`config.mk`:
```
export PLATFORM = asap7
export DESIGN_NAME = fir_stim_gen
export DESIGN_NICKNAME = d
export VERILOG_FILES = /design/src/rtl/fir_pkg.sv /design/src/rtl/fir_rate_div.sv /design/src/rtl/fir_stim_gen.sv
export SDC_FILE = /design/constraint.sdc
export NUM_CORES = 1
export LEC_CHECK = 0
export BUFFER_PORTS_ARGS = -buffer_cell BUFx2_ASAP7_75t_R
export CORE_MARGIN = 1
export CORE_UTILIZATION = 25
export CORNER = TC
export CTS_BUF_LIST = BUFx8_ASAP7_75t_R
export CTS_CLUSTER_SIZE = 12
export DETAILED_ROUTE_END_ITERATION = 10
export PLACE_DENSITY = 0.43
export RECOVER_POWER = 100
export SETUP_SLACK_MARGIN = 2.0
export SLEW_MARGIN = 20
export SYNTH_ARGS = -nofsm -noshare
export SYNTH_HDL_FRONTEND = slang
export SYNTH_SLANG_ARGS = --single-unit
```
`constraint.sdc`:
```
# times in ps, capacitances in fF
create_clock -name clk -period 315 [get_ports clk]
set_input_delay 15.75 -clock clk [delete_from_list [all_inputs] [get_ports clk]]
set_output_delay 15.75 -clock clk [all_outputs]
set_load 2 [all_outputs]
```
`src/rtl/fir_pkg.sv`:
```
// Shared types and helpers for the FIR stimulus generator.
package fir_pkg;

    localparam int SAMPLE_W = 4;

    typedef enum logic [1:0] {
        MODE_IMPULSE = 2'b00,
        MODE_STEP    = 2'b01,
        MODE_RAMP    = 2'b10,
        MODE_SQUARE  = 2'b11
    } mode_e;

    typedef enum logic [1:0] {
        ST_IDLE = 2'd0,
        ST_RUN  = 2'd1,
        ST_DONE = 2'd2
    } state_e;

    // Sample value for one index; callers pre-compute the index-dependent flags.
    function automatic logic [SAMPLE_W-1:0] pattern_sample(
        input mode_e               m,
        input logic [SAMPLE_W-1:0] amp,
        input logic                first,
        input logic [SAMPLE_W-1:0] ramp,
        input logic                hi
    );
        logic [SAMPLE_W-1:0] s;
        case (m)
            MODE_IMPULSE: s = first ? amp : '0;
            MODE_STEP:    s = amp;
            MODE_RAMP:    s = ramp;
            MODE_SQUARE:  s = hi ? amp : '0;
            default:      s = '0;
        endcase
        return s;
    endfunction

endpackage

```
`src/rtl/fir_rate_div.sv`:
```
// Sample-rate divider: tick is high on the last cycle of each CLK_DIV-cycle period.
module fir_rate_div #(
    parameter int CLK_DIV = 100
) (
    input  logic clk,
    input  logic reset,
    input  logic en,
    input  logic clear,
    output logic tick
);

    localparam logic [15:0] TERM = 16'(CLK_DIV - 1);

    logic [15:0] cnt;

    always_ff @(posedge clk) begin
        if (reset || clear)
            cnt <= '0;
        else if (en)
            cnt <= (cnt == TERM) ? '0 : cnt + 16'd1;
    end

    assign tick = en && (cnt == TERM);

endmodule

```
`src/rtl/fir_stim_gen.sv`:
```
// Burst pattern generator feeding a FIR filter at a divided sample rate.
module fir_stim_gen
    import fir_pkg::*;
#(
    parameter int CLK_DIV   = 100,
    parameter int BURST_LEN = 16
) (
    input  logic                clk,
    input  logic                reset,
    input  logic                start,
    input  logic                stop,
    input  logic [1:0]          mode,
    input  logic [3:0]          amplitude,
    input  logic [3:0]          half_period,
    output logic [SAMPLE_W-1:0] sample_out,
    output logic                sample_valid,
    output logic                busy,
    output logic                done
);

    localparam logic [15:0] LAST_K = 16'(BURST_LEN - 1);

    state_e       state, state_next;
    mode_e        mode_q;
    logic [3:0]   amp_q, hp_q;
    logic [15:0]  k, k_next;
    logic [3:0]   phase_cnt, phase_next, hp_eff;
    logic         phase_hi, hi_next, wrap;
    logic         tick, accept, last, advance, finish;

    fir_rate_div #(.CLK_DIV(CLK_DIV)) u_rate_div (
        .clk   (clk),
        .reset (reset),
        .en    (state == ST_RUN),
        .clear (state != ST_RUN),
        .tick  (tick)
    );

    assign accept  = (state == ST_IDLE) && start && !stop;
    assign last    = (k == LAST_K);
    assign advance = (state == ST_RUN) && !stop && tick && !last;
    assign finish  = (state == ST_RUN) && !stop && tick && last;

    always_ff @(posedge clk) begin
        if (reset)
            state <= ST_IDLE;
        else
            state <= state_next;
    end

    always_comb begin
        state_next = state;
        case (state)
            ST_IDLE: if (accept) state_next = ST_RUN;
            ST_RUN: begin
                if (stop)
                    state_next = ST_IDLE;
                else if (finish)
                    state_next = ST_DONE;
            end
            ST_DONE: state_next = ST_IDLE;
            default: state_next = ST_IDLE;
        endcase
    end

    // Square phase tracking; half_period of 0 behaves as 1.
    always_comb begin
        hp_eff     = (hp_q == 4'd0) ? 4'd1 : hp_q;
        wrap       = (phase_cnt == hp_eff - 4'd1);
        phase_next = wrap ? 4'd0 : phase_cnt + 4'd1;
        hi_next    = wrap ? ~phase_hi : phase_hi;
        k_next     = k + 16'd1;
    end

    // Outputs are registered one cycle ahead so sample_out and sample_valid line up.
    always_ff @(posedge clk) begin
        if (reset) begin
            mode_q       <= MODE_IMPULSE;
            amp_q        <= '0;
            hp_q         <= '0;
            k            <= '0;
            phase_cnt    <= '0;
            phase_hi     <= 1'b0;
            sample_out   <= '0;
            sample_valid <= 1'b0;
        end else if (accept) begin
            mode_q       <= mode_e'(mode);
            amp_q        <= amplitude;
            hp_q         <= half_period;
            k            <= '0;
            phase_cnt    <= '0;
            phase_hi     <= 1'b1;
            sample_out   <= pattern_sample(mode_e'(mode), amplitude, 1'b1, 4'd0, 1'b1);
            sample_valid <= 1'b1;
        end else if (advance) begin
            k            <= k_next;
            phase_cnt    <= phase_next;
            phase_hi     <= hi_next;
            sample_out   <= pattern_sample(mode_q, amp_q, 1'b0, k_next[3:0], hi_next);
            sample_valid <= 1'b1;
        end else begin
            sample_valid <= 1'b0;
            if ((state == ST_RUN) && (stop || finish))
                sample_out <= '0;
        end
    end

    assign busy = (state == ST_RUN);
    assign done = (state == ST_DONE);

endmodule

```
`asap7_excerpts/config.mk`:
```
# Excerpt of asap7/config.mk
# A value set with ?= is a default, which the design's own settings replace.
export DONT_USE_CELLS          = *x1p*_ASAP7* *xp*_ASAP7*
export DONT_USE_CELLS          += SDF* ICG*
export IO_PLACER_H             ?= M4
export IO_PLACER_V             ?= M5
export PLACE_DENSITY ?= 0.60
export MIN_ROUTING_LAYER       ?= M2
export MIN_CLK_ROUTING_LAYER   ?= M4
export MAX_ROUTING_LAYER       ?= M7
```
`asap7_excerpts/tech.lef`:
```
# Excerpt of asap7/lef/asap7_tech_1x_201209.lef
LAYER M1
  TYPE ROUTING ;
  DIRECTION VERTICAL ;
  PITCH 0.036 ;
  WIDTH 0.018 ;
END M1
LAYER M2
  TYPE ROUTING ;
  DIRECTION HORIZONTAL ;
  WIDTH 0.018 ;
  PITCH 0.045 0.036 ;
END M2
LAYER M3
  TYPE ROUTING ;
  DIRECTION VERTICAL ;
  PITCH 0.036 ;
  WIDTH 0.018 ;
END M3
LAYER M4
  TYPE ROUTING ;
  DIRECTION HORIZONTAL ;
  PITCH 0.048 ;
  WIDTH 0.024 ;
END M4
LAYER M5
  TYPE ROUTING ;
  DIRECTION VERTICAL ;
  PITCH 0.048 ;
  WIDTH 0.024 ;
END M5
LAYER M6
  TYPE ROUTING ;
  DIRECTION HORIZONTAL ;
  PITCH 0.064 ;
  WIDTH 0.032 ;
END M6
LAYER M7
  TYPE ROUTING ;
  DIRECTION VERTICAL ;
  PITCH 0.064 ;
  WIDTH 0.032 ;
  TYPE ROUTING ;
  DIRECTION VERTICAL ;
END M7
# Excerpt of asap7/lef/asap7sc7p5t_28_R_1x_220121a.lef
SITE asap7sc7p5t
  CLASS CORE ;
  SIZE 0.054 BY 0.270 ;
END asap7sc7p5t
```
`asap7_excerpts/setRC.tcl`:
```
# Excerpt of asap7/setRC.tcl
# kohm/um and fF/um, for estimates until the routed wires are extracted.
set_layer_rc -layer M2 -resistance 4.62311E-02 -capacitance 1.84542E-01
set_layer_rc -layer M3 -resistance 3.63251E-02 -capacitance 1.53955E-01
set_layer_rc -layer M4 -resistance 2.03083E-02 -capacitance 1.89434E-01
set_layer_rc -layer M5 -resistance 1.93005E-02 -capacitance 1.71593E-01
set_layer_rc -layer M6 -resistance 1.18619E-02 -capacitance 1.76146E-01
set_layer_rc -layer M7 -resistance 1.25311E-02 -capacitance 1.47030E-01
set_wire_rc -signal -resistance 3.23151E-02 -capacitance 1.73323E-01
set_wire_rc -clock -resistance 5.13971E-02 -capacitance 1.44549E-01
```
`asap7_excerpts/cells.lib`:
```
/* Parts of the Liberty data used for synthesis and timing (excerpt, values as in the source). It
   holds, for a selection of cell families, the type with the most instances after synthesis (run
   1). Some cells of the worst setup path after layout (run 1) are included. Some of that path's
   arcs have their delay table, in full. The other tables are samples, cut to their first index
   points. All files have the units and conditions of the first. Other cells, attributes and tables
   are omitted. */
/* asap7/lib/NLDM/asap7sc7p5t_INVBUF_RVT_TT_nldm_220122.lib.gz */
library (asap7sc7p5t_INVBUF_RVT_TT_nldm_211120) {
  delay_model : table_lookup;
  capacitive_load_unit (1,ff);
  leakage_power_unit : "1pW";
  time_unit : "1ps";
  voltage_unit : "1V";
  nom_temperature : 25;
  nom_voltage : 0.7;
  operating_conditions (PVT_0P7V_25C) {
    process : 1;
    temperature : 25;
    voltage : 0.7;
  }
  cell (INVx1_ASAP7_75t_R) {
    area : 0.04374;
    leakage_power () {
      value : 51.1588;
    }
    pin (Y) {
      direction : output;
      function : "!A";
    }
    pin (A) {
      direction : input;
      capacitance : 0.619928;
      rise_capacitance : 0.619928;
      fall_capacitance : 0.619647;
    }
  }
}
/* asap7/lib/NLDM/asap7sc7p5t_SEQ_RVT_TT_nldm_220123.lib */
library (asap7sc7p5t_SEQ_RVT_TT_nldm_220123) {
  lu_table_template (delay_template_7x7) {
    variable_1 : input_net_transition;
    variable_2 : total_output_net_capacitance;
  }
  power_lut_template (passive_power_template_7x1) {
    variable_1 : input_transition_time;
  }
  cell (DFFHQNx1_ASAP7_75t_R) {
    area : 0.2916;
    leakage_power () {
      value : 229.737;
    }
    pin (QN) {
      direction : output;
      function : "IQN";
      timing () {
        related_pin : "CLK";
        timing_sense : non_unate;
        timing_type : rising_edge;
        cell_rise (delay_template_7x7) {
          index_1 ("5, 10, 20, 40, 80, 160, 320");
          index_2 ("0.72, 1.44, 2.88, 5.76, 11.52, 23.04, 46.08");
          values ( \
            "46.8856, 51.7585, 59.6949, 73.0025, 96.6372, 142.289, 233.065", \
            "48.6113, 53.4897, 61.4278, 74.7336, 98.3684, 144.016, 234.801", \
            "51.8696, 56.7494, 64.6866, 77.9935, 101.628, 147.28, 238.056", \
            "57.2704, 62.1524, 70.0953, 83.3979, 107.046, 152.682, 243.462", \
            "64.7174, 69.5804, 77.5282, 90.8352, 114.478, 160.117, 250.894", \
            "74.8327, 79.7006, 87.6505, 100.964, 124.6, 170.263, 261.046", \
            "88.0252, 92.9301, 100.866, 114.184, 137.832, 183.475, 274.383" \
          );
        }
      }
    }
    pin (CLK) {
      direction : input;
      capacitance : 0.474736;
      rise_capacitance : 0.474467;
      fall_capacitance : 0.474736;
      internal_power () {
        when : "(!D * !QN)";
        fall_power (passive_power_template_7x1) {
          index_1 ("5, 10, 20");
          values ( \
            "0.573837, 0.570405, 0.564506" \
          );
        }
      }
    }
    pin (D) {
      direction : input;
      capacitance : 0.558822;
      rise_capacitance : 0.558822;
      fall_capacitance : 0.555706;
    }
    ff (IQN,IQNN) {
      clocked_on : "CLK";
      next_state : "!D";
    }
  }
}
/* asap7/lib/NLDM/asap7sc7p5t_SIMPLE_RVT_TT_nldm_211120.lib.gz */
library (asap7sc7p5t_SIMPLE_RVT_TT_nldm_211120) {
  lu_table_template (delay_template_7x7_x1) {
    variable_1 : input_net_transition;
    variable_2 : total_output_net_capacitance;
  }
  cell (AND3x1_ASAP7_75t_R) {
    area : 0.08748;
    leakage_power () {
      value : 100.76;
    }
    pin (Y) {
      direction : output;
      function : "(A * B * C)";
    }
    pin (A) {
      direction : input;
      capacitance : 0.589755;
      rise_capacitance : 0.589102;
      fall_capacitance : 0.589755;
    }
    pin (B) {
      direction : input;
      capacitance : 0.553015;
      rise_capacitance : 0.553015;
      fall_capacitance : 0.541101;
    }
    pin (C) {
      direction : input;
      capacitance : 0.55229;
      rise_capacitance : 0.55229;
      fall_capacitance : 0.539277;
    }
  }
  cell (NAND2x1_ASAP7_75t_R) {
    area : 0.08748;
    leakage_power () {
      value : 91.2355;
    }
    pin (Y) {
      direction : output;
      function : "(!A) + (!B)";
    }
    pin (A) {
      direction : input;
      capacitance : 0.990183;
      rise_capacitance : 0.990183;
      fall_capacitance : 0.953971;
    }
    pin (B) {
      direction : input;
      capacitance : 0.990331;
      rise_capacitance : 0.988843;
      fall_capacitance : 0.990331;
    }
  }
  cell (OR4x1_ASAP7_75t_R) {
    area : 0.10206;
    pin (Y) {
      direction : output;
      function : "(A) + (B) + (C) + (D)";
      timing () {
        related_pin : "C";
        timing_sense : positive_unate;
        timing_type : combinational;
        cell_fall (delay_template_7x7_x1) {
          index_1 ("5, 10, 20, 40, 80, 160, 320");
          index_2 ("0.72, 1.44, 2.88, 5.76, 11.52, 23.04, 46.08");
          values ( \
            "35.9731, 40.037, 46.6531, 57.6871, 77.3839, 115.103, 189.812", \
            "37.0221, 41.0928, 47.6996, 58.7343, 78.4318, 116.153, 190.878", \
            "39.0437, 43.1296, 49.7185, 60.7637, 80.4681, 118.192, 192.902", \
            "42.902, 46.9748, 53.553, 64.5761, 84.3151, 121.999, 196.723", \
            "48.9047, 53.1594, 59.9944, 71.2785, 91.1183, 128.847, 203.599", \
            "57.799, 62.252, 69.3914, 80.9664, 101.113, 139.253, 214.079", \
            "72.4638, 77.395, 85.0351, 97.0847, 117.632, 155.857, 231.049" \
          );
        }
      }
    }
    pin (A) {
      direction : input;
      capacitance : 0.596175;
      rise_capacitance : 0.596175;
      fall_capacitance : 0.592498;
    }
    pin (B) {
      direction : input;
      capacitance : 0.551855;
      rise_capacitance : 0.541074;
      fall_capacitance : 0.551855;
    }
    pin (C) {
      direction : input;
      capacitance : 0.547777;
      rise_capacitance : 0.537029;
      fall_capacitance : 0.547777;
    }
    pin (D) {
      direction : input;
      capacitance : 0.567232;
      rise_capacitance : 0.554792;
      fall_capacitance : 0.567232;
    }
  }
}
```
[Use of the excerpt's cells after synthesis (run 1)]
Instances and area
  DFFHQNx1: count 54, total area 15.746 µm²
  NAND2x1: count 34, total area 2.974 µm²
  AND3x1: count 25, total area 2.187 µm²
  INVx1: count 23, total area 1.006 µm²
  OR4x1: count 11, total area 1.123 µm²
  types not in the excerpt (24): count 170, total area 17.919 µm²
  all cells: count 317, total area 40.955 µm²

[Slew, load and delay along the final worst setup path (run 1)]
Loads are pin plus wire capacitance. Wire resistance can move a delay away from a plain table lookup.
Start of the path
  path type: register -> register
  clock arrival at the launching flip-flop: 51.9 ps
Arc by arc
  DFFHQNx1: arc CLK -> QN, transitions rise -> rise, wire delay to the input 0.0 ps, input slew 21.9 ps, fanout 4, load capacitance 2.47 fF, cell delay 62.8 ps
  AND4x1: arc D -> Y, transitions rise -> rise, wire delay to the input 0.2 ps, input slew 34.0 ps, fanout 1, load capacitance 0.70 fF, cell delay 33.7 ps
  AND4x1: arc D -> Y, transitions rise -> rise, wire delay to the input 0.1 ps, input slew 14.5 ps, fanout 1, load capacitance 1.05 fF, cell delay 33.1 ps
  NAND2x1: arc A -> Y, transitions rise -> fall, wire delay to the input 0.1 ps, input slew 17.8 ps, fanout 2, load capacitance 1.38 fF, cell delay 12.4 ps
  OR4x1: arc C -> Y, transitions fall -> fall, wire delay to the input 0.1 ps, input slew 14.3 ps, fanout 5, load capacitance 4.15 fF, cell delay 53.3 ps
  BUFx6f: arc A -> Y, transitions fall -> fall, wire delay to the input 0.3 ps, input slew 38.7 ps, fanout 8, load capacitance 6.40 fF, cell delay 29.3 ps
  OR4x1: arc B -> Y, transitions fall -> fall, wire delay to the input 1.1 ps, input slew 13.8 ps, fanout 2, load capacitance 1.68 fF, cell delay 41.3 ps
  XNOR2x2: arc B -> Y, transitions fall -> rise, wire delay to the input 0.1 ps, input slew 21.6 ps, fanout 1, load capacitance 0.58 fF, cell delay 31.1 ps
  AND2x2: arc B -> Y, transitions rise -> rise, wire delay to the input 0.0 ps, input slew 8.9 ps, fanout 1, load capacitance 0.63 fF, cell delay 18.6 ps
At the end point
  arrival time: 369.7 ps
  required time: 355.3 ps
  path slack: -14.3 ps

==> out/qor.csv, run 1 <==
stage;metric;value;unit
pwr;leakage power summed over all cells;51.5;nW
synthesis;Simple-Gate Fraction of Synth Area;34.7;%
place;Port Buffer Count;20;
clocking;Clock Tree Root;BUFx8_ASAP7_75t_R;
critical_path;category of the worst setup path capture point;flop;
synthesis;cells after synthesis;317;
drt;via count;2987;
sta;total negative slack;-91.6;ps
clocking;total number of clock tree sinks;54;
place;GP Congestion;0.542;
die;Die Area;219;µm²
drt;detailed-router iteration count before antenna repair;4;
sta;share of the cycle needed by the critical path after routing;105;%
grt;Tot GR Track Use;4.95;%
die;Row Count;47;
pwr;overall power;396;µW
grt;largest net degree at the start of global routing;16;
cells_and_area;Util after Layout;31.4;%
synthesis;adder-cell share of the synthesized area;0;%
drt;average vias per placed instance;6.10;
cells_and_area;post-route design area;50.8;µm²
synthesis;Synth Cell Area;41.0;µm²
grt;vias in the first global route;2965;
drt;post-route ant nets;0;
synthesis;Synth Flop Type;DFFHQNx1_ASAP7_75t_R;
pwr;worst IR drop on VDD;0.00246;V
cells_and_area;count of filler cells inserted in the layout;773;
grt;overflow left after global routing;0;
sta;count of endpoints failing hold in the final timing report;0;
cells_and_area;Inserted Diodes;0;
die;height of the die;14.8;µm
synthesis;per-instance average area after synthesis;0.129;µm²
drt;final WL;825;µm
grt;wire length of the first global-routing pass;1350;µm
min_path;HP Class;in -> reg;
pwr;power per cell area;7790;nW/µm²
synthesis;Async SR Flop Fraction;0;%
clocking;TritonCTS clock tree;done;
sta;f_max;3.04;GHz
clocking;Clock Tree Buf Depth;2;
sta;setup repair after global routing missed its margin;yes;
synthesis;warnings from Yosys;1;
critical_path;required time reported for the critical path endpoint;355;ps
sta;setup violation total in the final timing report;12;
place;Placed Cells incl. Taps;468;
critical_path;CP Max Fanout;8;
synthesis;sequential area share after synthesis;38.4;%
clocking;count of H-tree levels built during CTS;2;
synthesis;main combinational cell family by area after synthesis;simple AND/OR/NAND/NOR gates;
sta;slew margin rel.;76.1;%
die;area of the placeable core;162;µm²
place;Post-DP HPWL;639;µm
sta;final critical-path required period;329;ps
cells_and_area;fraction of final layout cells sized beyond drive strength 1;41.7;%
synthesis;synthesized-area fraction occupied by ao, oa, aoi and oai cells;15.2;%
sta;total count of max-transition violations in the final report;0;
critical_path;kind of start point of the critical path;flop;
drt;Routed WL per cell;1.68;µm
critical_path;Worst Path Arrival;370;ps
die;I/O pin cnt;21;
clocking;clock transition at the registers of the reported paths;22;ps
die;chip width;14.8;µm
cells_and_area;Syn-to-layout area delta;24.0;%
place;instance area after placement;48.6;µm²
die;initial core utilization;25.3;%
place;worst slack after detailed placement;-13.9;ps
drt;Post-route DRC;0;
sta;worst slew pin tran;76.6;ps
clocking;number of CTS-inserted buffers;5;
synthesis;distinct cell type count after synthesis;29;
cells_and_area;net total in the final layout;410;
run_status;run status;complete, but fails checks;
sta;hold slack;2.00;ps
synthesis;post-synthesis sequential element count;54;
critical_path;kind of critical path;reg -> reg;
clocking;worst skew pair latency;52;ps
synthesis;post-synthesis xor/xnor area fraction;6.69;%
drt;violation count after the first detailed-route iteration;82;
synthesis;Mapped Nets;331;
cells_and_area;Cell Count, Final, Fillers Out;490;
sta;final worst setup slack;-14.3;ps
run_status;failing checks;setup timing;
sta;final worst clock skew;4.63;ps
flow_run;Max-cap violations;0;
cell type report:
type / count / area, µm² / area share (%)
Clock buffer: 6 / 1.05 / 2.07
Sequential cell: 54 / 15.7 / 31.0
Clock inverter: 1 / 0.0729 / 0.144
Inverter: 23 / 1.01 / 1.98
Timing Repair Buffer: 85 / 6.94 / 13.7
Tap cell: 94 / 2.74 / 5.40
Multi-Input combinational cell: 227 / 23.2 / 45.7
where the power goes:
group,leakage (nW),switching [mW],internal (mW),total (mW)
combinational,38.0,0.0235,0.0250,0.0486
clock,1.51,0.0674,0.0664,0.134
sequential,11.9,0.00482,0.208,0.213
synthesized netlist by cell type, drive strengths merged (2+ instances only):
cell type | number | area share [%]
AND2 | 21 | 4.5
AND3 | 26 | 5.6
AND4 | 12 | 3.0
AND5 | 2 | 0.57
AO21 | 10 | 2.1
AO221 | 3 | 1.1
AO32 | 3 | 0.85
AOI21 | 7 | 2.0
BUF | 13 | 2.5
DFFHQN | 54 | 38
INV | 23 | 2.5
NAND2 | 34 | 7.3
NAND3 | 2 | 0.78
NOR2 | 10 | 2.1
OA21 | 5 | 1.2
OA211 | 14 | 4.0
OAI21 | 11 | 3.1
OR2 | 15 | 3.2
OR3 | 19 | 4.1
OR4 | 11 | 2.7
OR5 | 3 | 0.85
XNOR2 | 6 | 2.4
XOR2 | 11 | 4.3
final timing paths:
| path | startpoint | slack [ps] | cells past startpoint | to |
|---|---|---|---|---|
| setup / recovery | u_rate_div.cnt[4] | -14 | 8 | phase_cnt[3] |
| hold / removal | amplitude[2] | 2 | 2 | amp_q[2] |
| setup reg to reg | u_rate_div.cnt[4] | -14 | 8 | phase_cnt[3] |
| hold reg to reg | k[14] | 56 | 1 | k[14] |
critical path, stage by stage, from the launching register on:
cell                  delay [ps]
DFFHQNx1_ASAP7_75t_R          63
AND4x1_ASAP7_75t_R            34
AND4x1_ASAP7_75t_R            33
NAND2x1_ASAP7_75t_R           12
OR4x1_ASAP7_75t_R             53
BUFx6f_ASAP7_75t_R            29
OR4x1_ASAP7_75t_R             41
XNOR2x2_ASAP7_75t_R           31
AND2x2_ASAP7_75t_R            19
layout by cell type, fill, tap and decap left out, types with 11 or more instances in the layout:
cell type	synthesis	final
OAI21x1_ASAP7_75t_R	11	11
BUFx2_ASAP7_75t_R	11	42
OR3x1_ASAP7_75t_R	19	19
INVx1_ASAP7_75t_R	23	23
XOR2x2_ASAP7_75t_R	11	11
BUFx3_ASAP7_75t_R	1	41
AND2x2_ASAP7_75t_R	21	20
AND3x1_ASAP7_75t_R	25	25
NAND2x1_ASAP7_75t_R	34	34
DFFHQNx1_ASAP7_75t_R	54	54
OR2x2_ASAP7_75t_R	15	15
OR4x1_ASAP7_75t_R	11	11
AND4x1_ASAP7_75t_R	12	12
OA211x2_ASAP7_75t_R	14	14
timing repair:
item | CTS | global route
cloned | 0 | 0
pin swaps | 11 | 14
endpoints found under the hold margin | 10 | 0
setup buffers | 4 | 4
gates resized for setup | 0 | 1
endpoints found under the setup margin | 13 | 18
hold buffers | 8 | 0
per-layer routing:
layer  vias to the layer above  routed length (µm)  track usage, %
M1                        1263                   -               -
M6                           0                   0               0
M7                           -                   0               0
M3                          76                 422            10.4
M4                          19                  35            1.33
M2                        1629                 339            10.2
M5                           0                  27            1.94
registers in the layout (all words and copies together), names as in the netlist, 2 cells and up:
register	flops
hp_q	4
mode_q	2
phase_cnt	4
k	16
amp_q	4
state	2
sample_out	4
u_rate_div.cnt	16
cells by family after synthesis:
group           after synthesis
compound gates               55
flops                        54
xor+xnor                     17
buf+inv                      36
simple gates                155
Power figures use the tool's default switching activity.
==> inputs of run 2 (changes only) <==
- CORE_UTILIZATION: 25 -> 50
- PLACE_DENSITY: 0.43 -> 0.72
==> out/qor.csv, run 2 (synthesis gave the netlist of run 1 again) <==
stage;metric;value;unit;change
cells_and_area;top library cells by usage in the layout, fill and taps aside;DFFHQNx1_ASAP7_75t_R, BUFx3_ASAP7_75t_R, BUFx2_ASAP7_75t_R;;was DFFHQNx1_ASAP7_75t_R, BUFx2_ASAP7_75t_R, BUFx3_ASAP7_75t_R
sta;slew margin rel.;76.1;%;about the same
drt;final WL;728;µm;was 825 µm
die;Die Area;122;µm²;was 219 µm²
pwr;power per cell area;7920;nW/µm²;was 7790 nW/µm²
critical_path;required time reported for the critical path endpoint;354;ps;was 355 ps
cells_and_area;Inserted Diodes;0;;unchanged
min_path;hold depth;2;;unchanged
place;instance area after placement;47.6;µm²;was 48.6 µm²
clocking;number of CTS-inserted buffers;5;;unchanged
clocking;TritonCTS clock tree;done;;unchanged
sta;setup repair after global routing missed its margin;yes;;unchanged
min_path;startpoint of the tightest hold check path;amplitude[0];;was amplitude[2]
pwr;Internal;298;µW;was 300 µW
critical_path;crit path launch;u_rate_div.cnt[2];;was u_rate_div.cnt[4]
cells_and_area;net total in the final layout;403;;was 410
run_status;run status;complete, but fails checks;;unchanged
pwr;share of total power in combinational logic;11.9;%;was 12.3%
drt;via count;3049;;was 2987
clocking;Clock Tree Root;BUFx8_ASAP7_75t_R;;unchanged
clocking;clock transition at the registers of the reported paths;20;ps;was 22 ps
cells_and_area;post-route design area;49.4;µm²;was 50.8 µm²
grt;wire length of the first global-routing pass;1230;µm;was 1350 µm
drt;detailed-router iteration count before antenna repair;4;;unchanged
sta;f_max;3.06;GHz;was 3.04 GHz
drt;Post-route DRC;0;;unchanged
critical_path;kind of start point of the critical path;flop;;unchanged
sta;hold slack;-0.143;ps;was 2.00 ps
place;Post-DP HPWL;558;µm;was 639 µm
pwr;fraction of power spent switching nets;23.7;%;was 24.2%
grt;vias in the first global route;2784;;was 2965
pwr;sequential share of power;54.5;%;was 53.9%
die;I/O pin cnt;21;;unchanged
drt;average vias per placed instance;6.70;;was 6.10
sta;total count of max-transition violations in the final report;0;;unchanged
pwr;overall power;391;µW;was 396 µW
sta;share of the cycle needed by the critical path after routing;104;%;was 105%
cells_and_area;leading registers by flop count;k: 16 flops, u_rate_div.cnt: 16 flops;;unchanged
sta;final critical-path required period;327;ps;was 329 ps
drt;Routed WL per cell;1.60;µm;was 1.68 µm
sta;setup violation total in the final timing report;11;;was 12
drt;violation count after the first detailed-route iteration;98;;was 82
die;Row Count;33;;was 47
critical_path;cell with the largest stage delay on the worst path;DFFHQNx1_ASAP7_75t_R;;unchanged
cells_and_area;Sequential Area;15.7;µm²;unchanged
place;GP Congestion;0.526;;was 0.542
clocking;worst skew pair latency;50;ps;was 52 ps
pwr;leakage power summed over all cells;50.7;nW;was 51.5 nW
place;Port Buffer Count;20;;unchanged
cells_and_area;most common library cell in the layout ignoring fill and taps;DFFHQNx1_ASAP7_75t_R;;unchanged
sta;final worst setup slack;-12.3;ps;was -14.3 ps
sta;worst slew pin tran;76.4;ps;was 76.6 ps
die;height of the die;11.1;µm;was 14.8 µm
place;worst slack after detailed placement;-12.3;ps;was -13.9 ps
critical_path;series of cell instances along the critical path;AND4x1 > AND4x1 > NAND2x1 > OR4x1 > BUFx6f > OR4x1 > XNOR2x2 > AND2x2;;unchanged
clocking;total number of clock tree sinks;54;;unchanged
grt;largest net degree at the start of global routing;17;;was 16
die;area of the placeable core;80.4;µm²;was 162 µm²
flow_run;Max-cap violations;0;;unchanged
run_status;failing checks;hold timing, setup timing;;was setup timing
critical_path;Worst R2R Path Depth;8;;unchanged
drt;post-route ant nets;0;;unchanged
critical_path;CP Max Fanout;7;;was 8
critical_path;WP depth;8;;unchanged
cells_and_area;count of filler cells inserted in the layout;420;;was 773
clocking;Clock Tree Buf Depth;2;;unchanged
critical_path;gate family responsible for the most delay along the worst path;simple AND/OR/NAND/NOR gates;;unchanged
pwr;switching component of the power;92.7;µW;was 95.7 µW
sta;final worst clock skew;3.11;ps;was 4.63 ps
cells_and_area;fraction of final layout cells sized beyond drive strength 1;40.6;%;was 41.7%
sta;count of endpoints failing hold in the final timing report;1;;was 0
cells_and_area;area used by multi-input combinational logic;23.2;µm²;about the same
critical_path;category of the worst setup path capture point;flop;;unchanged
pwr;worst IR drop on VDD;0.00232;V;was 0.00246 V
min_path;HP Class;in -> reg;;unchanged
die;chip width;11.1;µm;was 14.8 µm
pwr;clock power share;33.6;%;was 33.8%
cells_and_area;Syn-to-layout area delta;20.5;%;was 24.0%
clocking;count of H-tree levels built during CTS;2;;unchanged
grt;Tot GR Track Use;7.53;%;was 4.95%
critical_path;number of buffer and inverter stages on the critical path;1;;unchanged
critical_path;Worst Path Arrival;366;ps;was 370 ps
die;initial core utilization;51.0;%;was 25.3%
critical_path;Largest stage delay, worst path;63;ps;about the same
critical_path;kind of critical path;reg -> reg;;unchanged
grt;overflow left after global routing;0;;unchanged
critical_path;Crit Reg-Reg Startpoint;u_rate_div.cnt[2];;was u_rate_div.cnt[4]
[run 2: final timing paths]
check            endpoint  slack [ps]
min reg2reg         k[14]          58
min              amp_q[0]        -0.1
max reg2reg  phase_cnt[3]         -12
max          phase_cnt[3]         -12
[run 2: worst reg2reg max path, stage by stage (launching register included)]
cell	delay, ps
DFFHQNx1_ASAP7_75t_R	63
AND4x1_ASAP7_75t_R	34
AND4x1_ASAP7_75t_R	33
NAND2x1_ASAP7_75t_R	11
OR4x1_ASAP7_75t_R	53
BUFx6f_ASAP7_75t_R	29
OR4x1_ASAP7_75t_R	42
XNOR2x2_ASAP7_75t_R	32
AND2x2_ASAP7_75t_R	19
[run 2: timing repair]
item                                   4_1_cts  5_1_grt
setup endpoints to repair                   11       19
setup buffers                                3        3
gates resized for setup                      0        1
hold buffers                                 5        0
pin swaps                                    9       14
endpoints found under the hold margin        4        0
[run 2: per-layer routing]
| metal | wire, µm | vias up | GRT usage, % |
|---|---|---|---|
| M1 | - | 1249 | - |
| M2 | 291 | 1668 | 16.5 |
| M3 | 372 | 117 | 16.0 |
| M4 | 44 | 15 | 1.61 |
| M5 | 20 | 0 | 2.32 |
| M6 | 0 | 0 | 0 |
| M7 | 0 | - | 0 |
[run 2: final cells by class]
cell class	instances	area share [%]
sequential	54	31.9
inverter	23	2.04
tap	66	3.90
timing repair buffer	78	13.0
clock buffer	6	2.13
multi-input combinational	227	46.9
clock inverter	1	0.148
[run 2: power groups by stage]
| stage | logic (mW) | clock network, mW | registers (mW) |
|---|---|---|---|
| 5_1_grt | 0.0487 | 0.137 | 0.213 |
| 2_1_floorplan | 0.0371 | 0 | 0.219 |
| 3_3_place_gp | 0.0454 | 0 | 0.221 |
| 6_report | 0.0464 | 0.131 | 0.213 |
| 3_5_place_dp | 0.0457 | 0 | 0.221 |
| 4_1_cts | 0.0469 | 0.133 | 0.214 |
[run 2: per-stage QoR]
step / std cells / util [%] / setup TNS (ps) / hold slack (ps)
after floorplan: 317 / - / -117 / 10.5
after global placement: 438 / 59.2 / -27.4 / 37.5
after detailed placement: 438 / 59.2 / -45.2 / 37.8
after CTS: 453 / 61.4 / -25.9 / 0.183
after global routing: 455 / 61.4 / -168 / 0.0775
final: 455 / 61.4 / -57.6 / -0.143
==> inputs of run 3 (changes only) <==
- RECOVER_POWER: 100 -> 25
- SETUP_SLACK_MARGIN: 2.0 -> 40.0
==> out/qor.csv, run 3 (synthesis gave the netlist of run 1 again) <==
stage;metric;value;unit;change
flow_run;Max-cap violations;0;;unchanged
place;Port Buffer Count;20;;unchanged
clocking;count of H-tree levels built during CTS;2;;unchanged
drt;final WL;745;µm;was 728 µm
clocking;clock transition at the registers of the reported paths;20;ps;about the same
critical_path;cell with the largest stage delay on the worst path;DFFHQNx1_ASAP7_75t_R;;unchanged
sta;f_max;3.09;GHz;was 3.06 GHz
clocking;number of CTS-inserted buffers;5;;unchanged
sta;share of the cycle needed by the critical path after routing;103;%;was 104%
cells_and_area;Cell Count, Final, Fillers Out;467;;was 455
grt;vias in the first global route;2925;;was 2784
cells_and_area;leading registers by flop count;k: 16 flops, u_rate_div.cnt: 16 flops;;unchanged
sta;total count of max-transition violations in the final report;0;;unchanged
cells_and_area;most common library cell in the layout ignoring fill and taps;BUFx3_ASAP7_75t_R;;was DFFHQNx1_ASAP7_75t_R
min_path;startpoint of the tightest hold check path;amplitude[2];;was amplitude[0]
pwr;leakage power summed over all cells;54.5;nW;was 50.7 nW
cells_and_area;top library cells by usage in the layout, fill and taps aside;BUFx3_ASAP7_75t_R, DFFHQNx1_ASAP7_75t_R, NAND2x1_ASAP7_75t_R;;was DFFHQNx1_ASAP7_75t_R, BUFx3_ASAP7_75t_R, BUFx2_ASAP7_75t_R
drt;via count;3099;;was 3049
critical_path;kind of critical path;reg -> reg;;unchanged
drt;post-route ant nets;0;;unchanged
clocking;total number of clock tree sinks;54;;unchanged
clocking;Clock Tree Buf Depth;2;;unchanged
cells_and_area;Syn-to-layout area delta;24.0;%;was 20.5%
place;instance area after placement;47.6;µm²;unchanged
die;height of the die;11.1;µm;unchanged
pwr;worst IR drop on VDD;0.00228;V;was 0.00232 V
cells_and_area;Inserted Diodes;0;;unchanged
die;chip width;11.1;µm;unchanged
run_status;run status;complete, but fails checks;;unchanged
sta;final critical-path required period;323;ps;was 327 ps
critical_path;required time reported for the critical path endpoint;355;ps;was 354 ps
place;worst slack after detailed placement;-20.6;ps;was -12.3 ps
clocking;worst skew pair latency;50;ps;about the same
drt;average vias per placed instance;6.64;;was 6.70
cells_and_area;post-route design area;50.8;µm²;was 49.4 µm²
sta;final worst clock skew;3.57;ps;was 3.11 ps
cells_and_area;fraction of final layout cells sized beyond drive strength 1;42.9;%;was 40.6%
critical_path;CP Max Fanout;5;;was 7
place;Post-DP HPWL;559;µm;was 558 µm
run_status;failing checks;setup timing;;was hold timing, setup timing
critical_path;Largest stage delay, worst path;64;ps;was 63 ps
critical_path;Worst Path Arrival;363;ps;was 366 ps
grt;overflow left after global routing;0;;unchanged
grt;largest net degree at the start of global routing;18;;was 17
sta;setup repair after global routing missed its margin;yes;;unchanged
clocking;TritonCTS clock tree;done;;unchanged
die;I/O pin cnt;21;;unchanged
drt;Post-route DRC;0;;unchanged
sta;slew margin rel.;76.9;%;was 76.1%
clocking;Clock Tree Root;BUFx8_ASAP7_75t_R;;unchanged
critical_path;series of cell instances along the critical path;AND4x1 > AND4x1 > NAND2x1 > OR4x2 > BUFx6f > OR4x1 > XNOR2x2 > AND2x2;;was AND4x1 > AND4x1 > NAND2x1 > OR4x1 > BUFx6f > OR4x1 > XNOR2x2 > AND2x2
sta;worst slew pin tran;73.8;ps;was 76.4 ps
cells_and_area;net total in the final layout;414;;was 403
sta;total negative slack;-44.8;ps;was -57.6 ps
sta;setup violation total in the final timing report;10;;was 11
critical_path;cell with the most instances on the worst path;AND4x1_ASAP7_75t_R;;
drt;Routed WL per cell;1.60;µm;about the same
sta;count of endpoints failing hold in the final timing report;0;;was 1
die;Die Area;122;µm²;unchanged
place;Placed Cells incl. Taps;438;;unchanged
grt;wire length of the first global-routing pass;1250;µm;was 1230 µm
place;GP Congestion;0.541;;was 0.526
drt;detailed-router iteration count before antenna repair;3;;was 4
drt;violation count after the first detailed-route iteration;42;;was 98
die;area of the placeable core;80.4;µm²;unchanged
sta;final worst setup slack;-8.37;ps;was -12.3 ps
grt;Tot GR Track Use;7.61;%;was 7.53%
min_path;HP Class;in -> reg;;unchanged
critical_path;category of the worst setup path capture point;flop;;unchanged
die;Row Count;33;;unchanged
die;initial core utilization;51.0;%;unchanged
critical_path;kind of start point of the critical path;flop;;unchanged
pwr;power per cell area;7700;nW/µm²;was 7920 nW/µm²
critical_path;crit path launch;u_rate_div.cnt[4];;was u_rate_div.cnt[2]
critical_path;Crit Reg-Reg Startpoint;u_rate_div.cnt[4];;was u_rate_div.cnt[2]
[run 3: cell types whose count changed in the layout (fill, tap and decap cells not counted), sizes merged]
cell  previous run  this run
INV             24        25
BUF             84        95
[run 3: through the flow]
step	hold WS [ps]	power, mW	utilization [%]
floorplan	10.5	0.256	-
detailed placement	36.6	0.267	59.2
finish	1.40	0.391	63.2
global route	0.276	0.401	63.2
global placement	36.8	0.266	59.2
CTS	0.622	0.393	62.0
[run 3: path summary, 6_finish.rpt]
path / endpoint / slack (ps) / cells past startpoint
hold / removal: amp_q[2] / 1 / 2
setup reg to reg: phase_cnt[3] / -8 / 8
hold reg to reg: sample_out[1] / 69 / 2
setup / recovery: phase_cnt[3] / -8 / 8
[run 3: report_power, final]
part	leakage, nW	internal, mW	switching, mW
combinational	41.1	0.0237	0.0232
clock	1.51	0.0664	0.0647
sequential	11.9	0.208	0.00478
total	54.5	0.299	0.0926
[run 3: cell type report]
class                   count  area [µm²]
fillers                   428        29.6
multi-input cells         227        23.3
flip-flops and latches     54        15.7
repair buffers             89        7.67
well taps                  66        1.92
clock buffers               6        1.05
inverters                  23        1.01
clock inverters             2       0.102
[run 3: timing repair]
item,in CTS,in global routing
setup buffers,8,7
hold buffers,5,1
pin swaps,17,14
endpoints found under the setup margin,30,30
gates resized for setup,2,5
endpoints found under the hold margin,4,1
[run 3: metal layers]
layer	vias to the layer above	wire [µm]	global-route usage, %
M3	134	399	17.2
M7	-	0	0
M6	0	0	0
M1	1272	-	-
M2	1673	286	16.1
M4	20	43	1.45
M5	0	15	1.88
[run 3: worst max-delay path: cells and delay by family (launching register included)]
family / cells / cell delay (ps)
DFF: 1 / 64
and+or+nand+nor: 6 / 191
xor gates and xnor gates: 1 / 31
buffers and inverters: 1 / 25
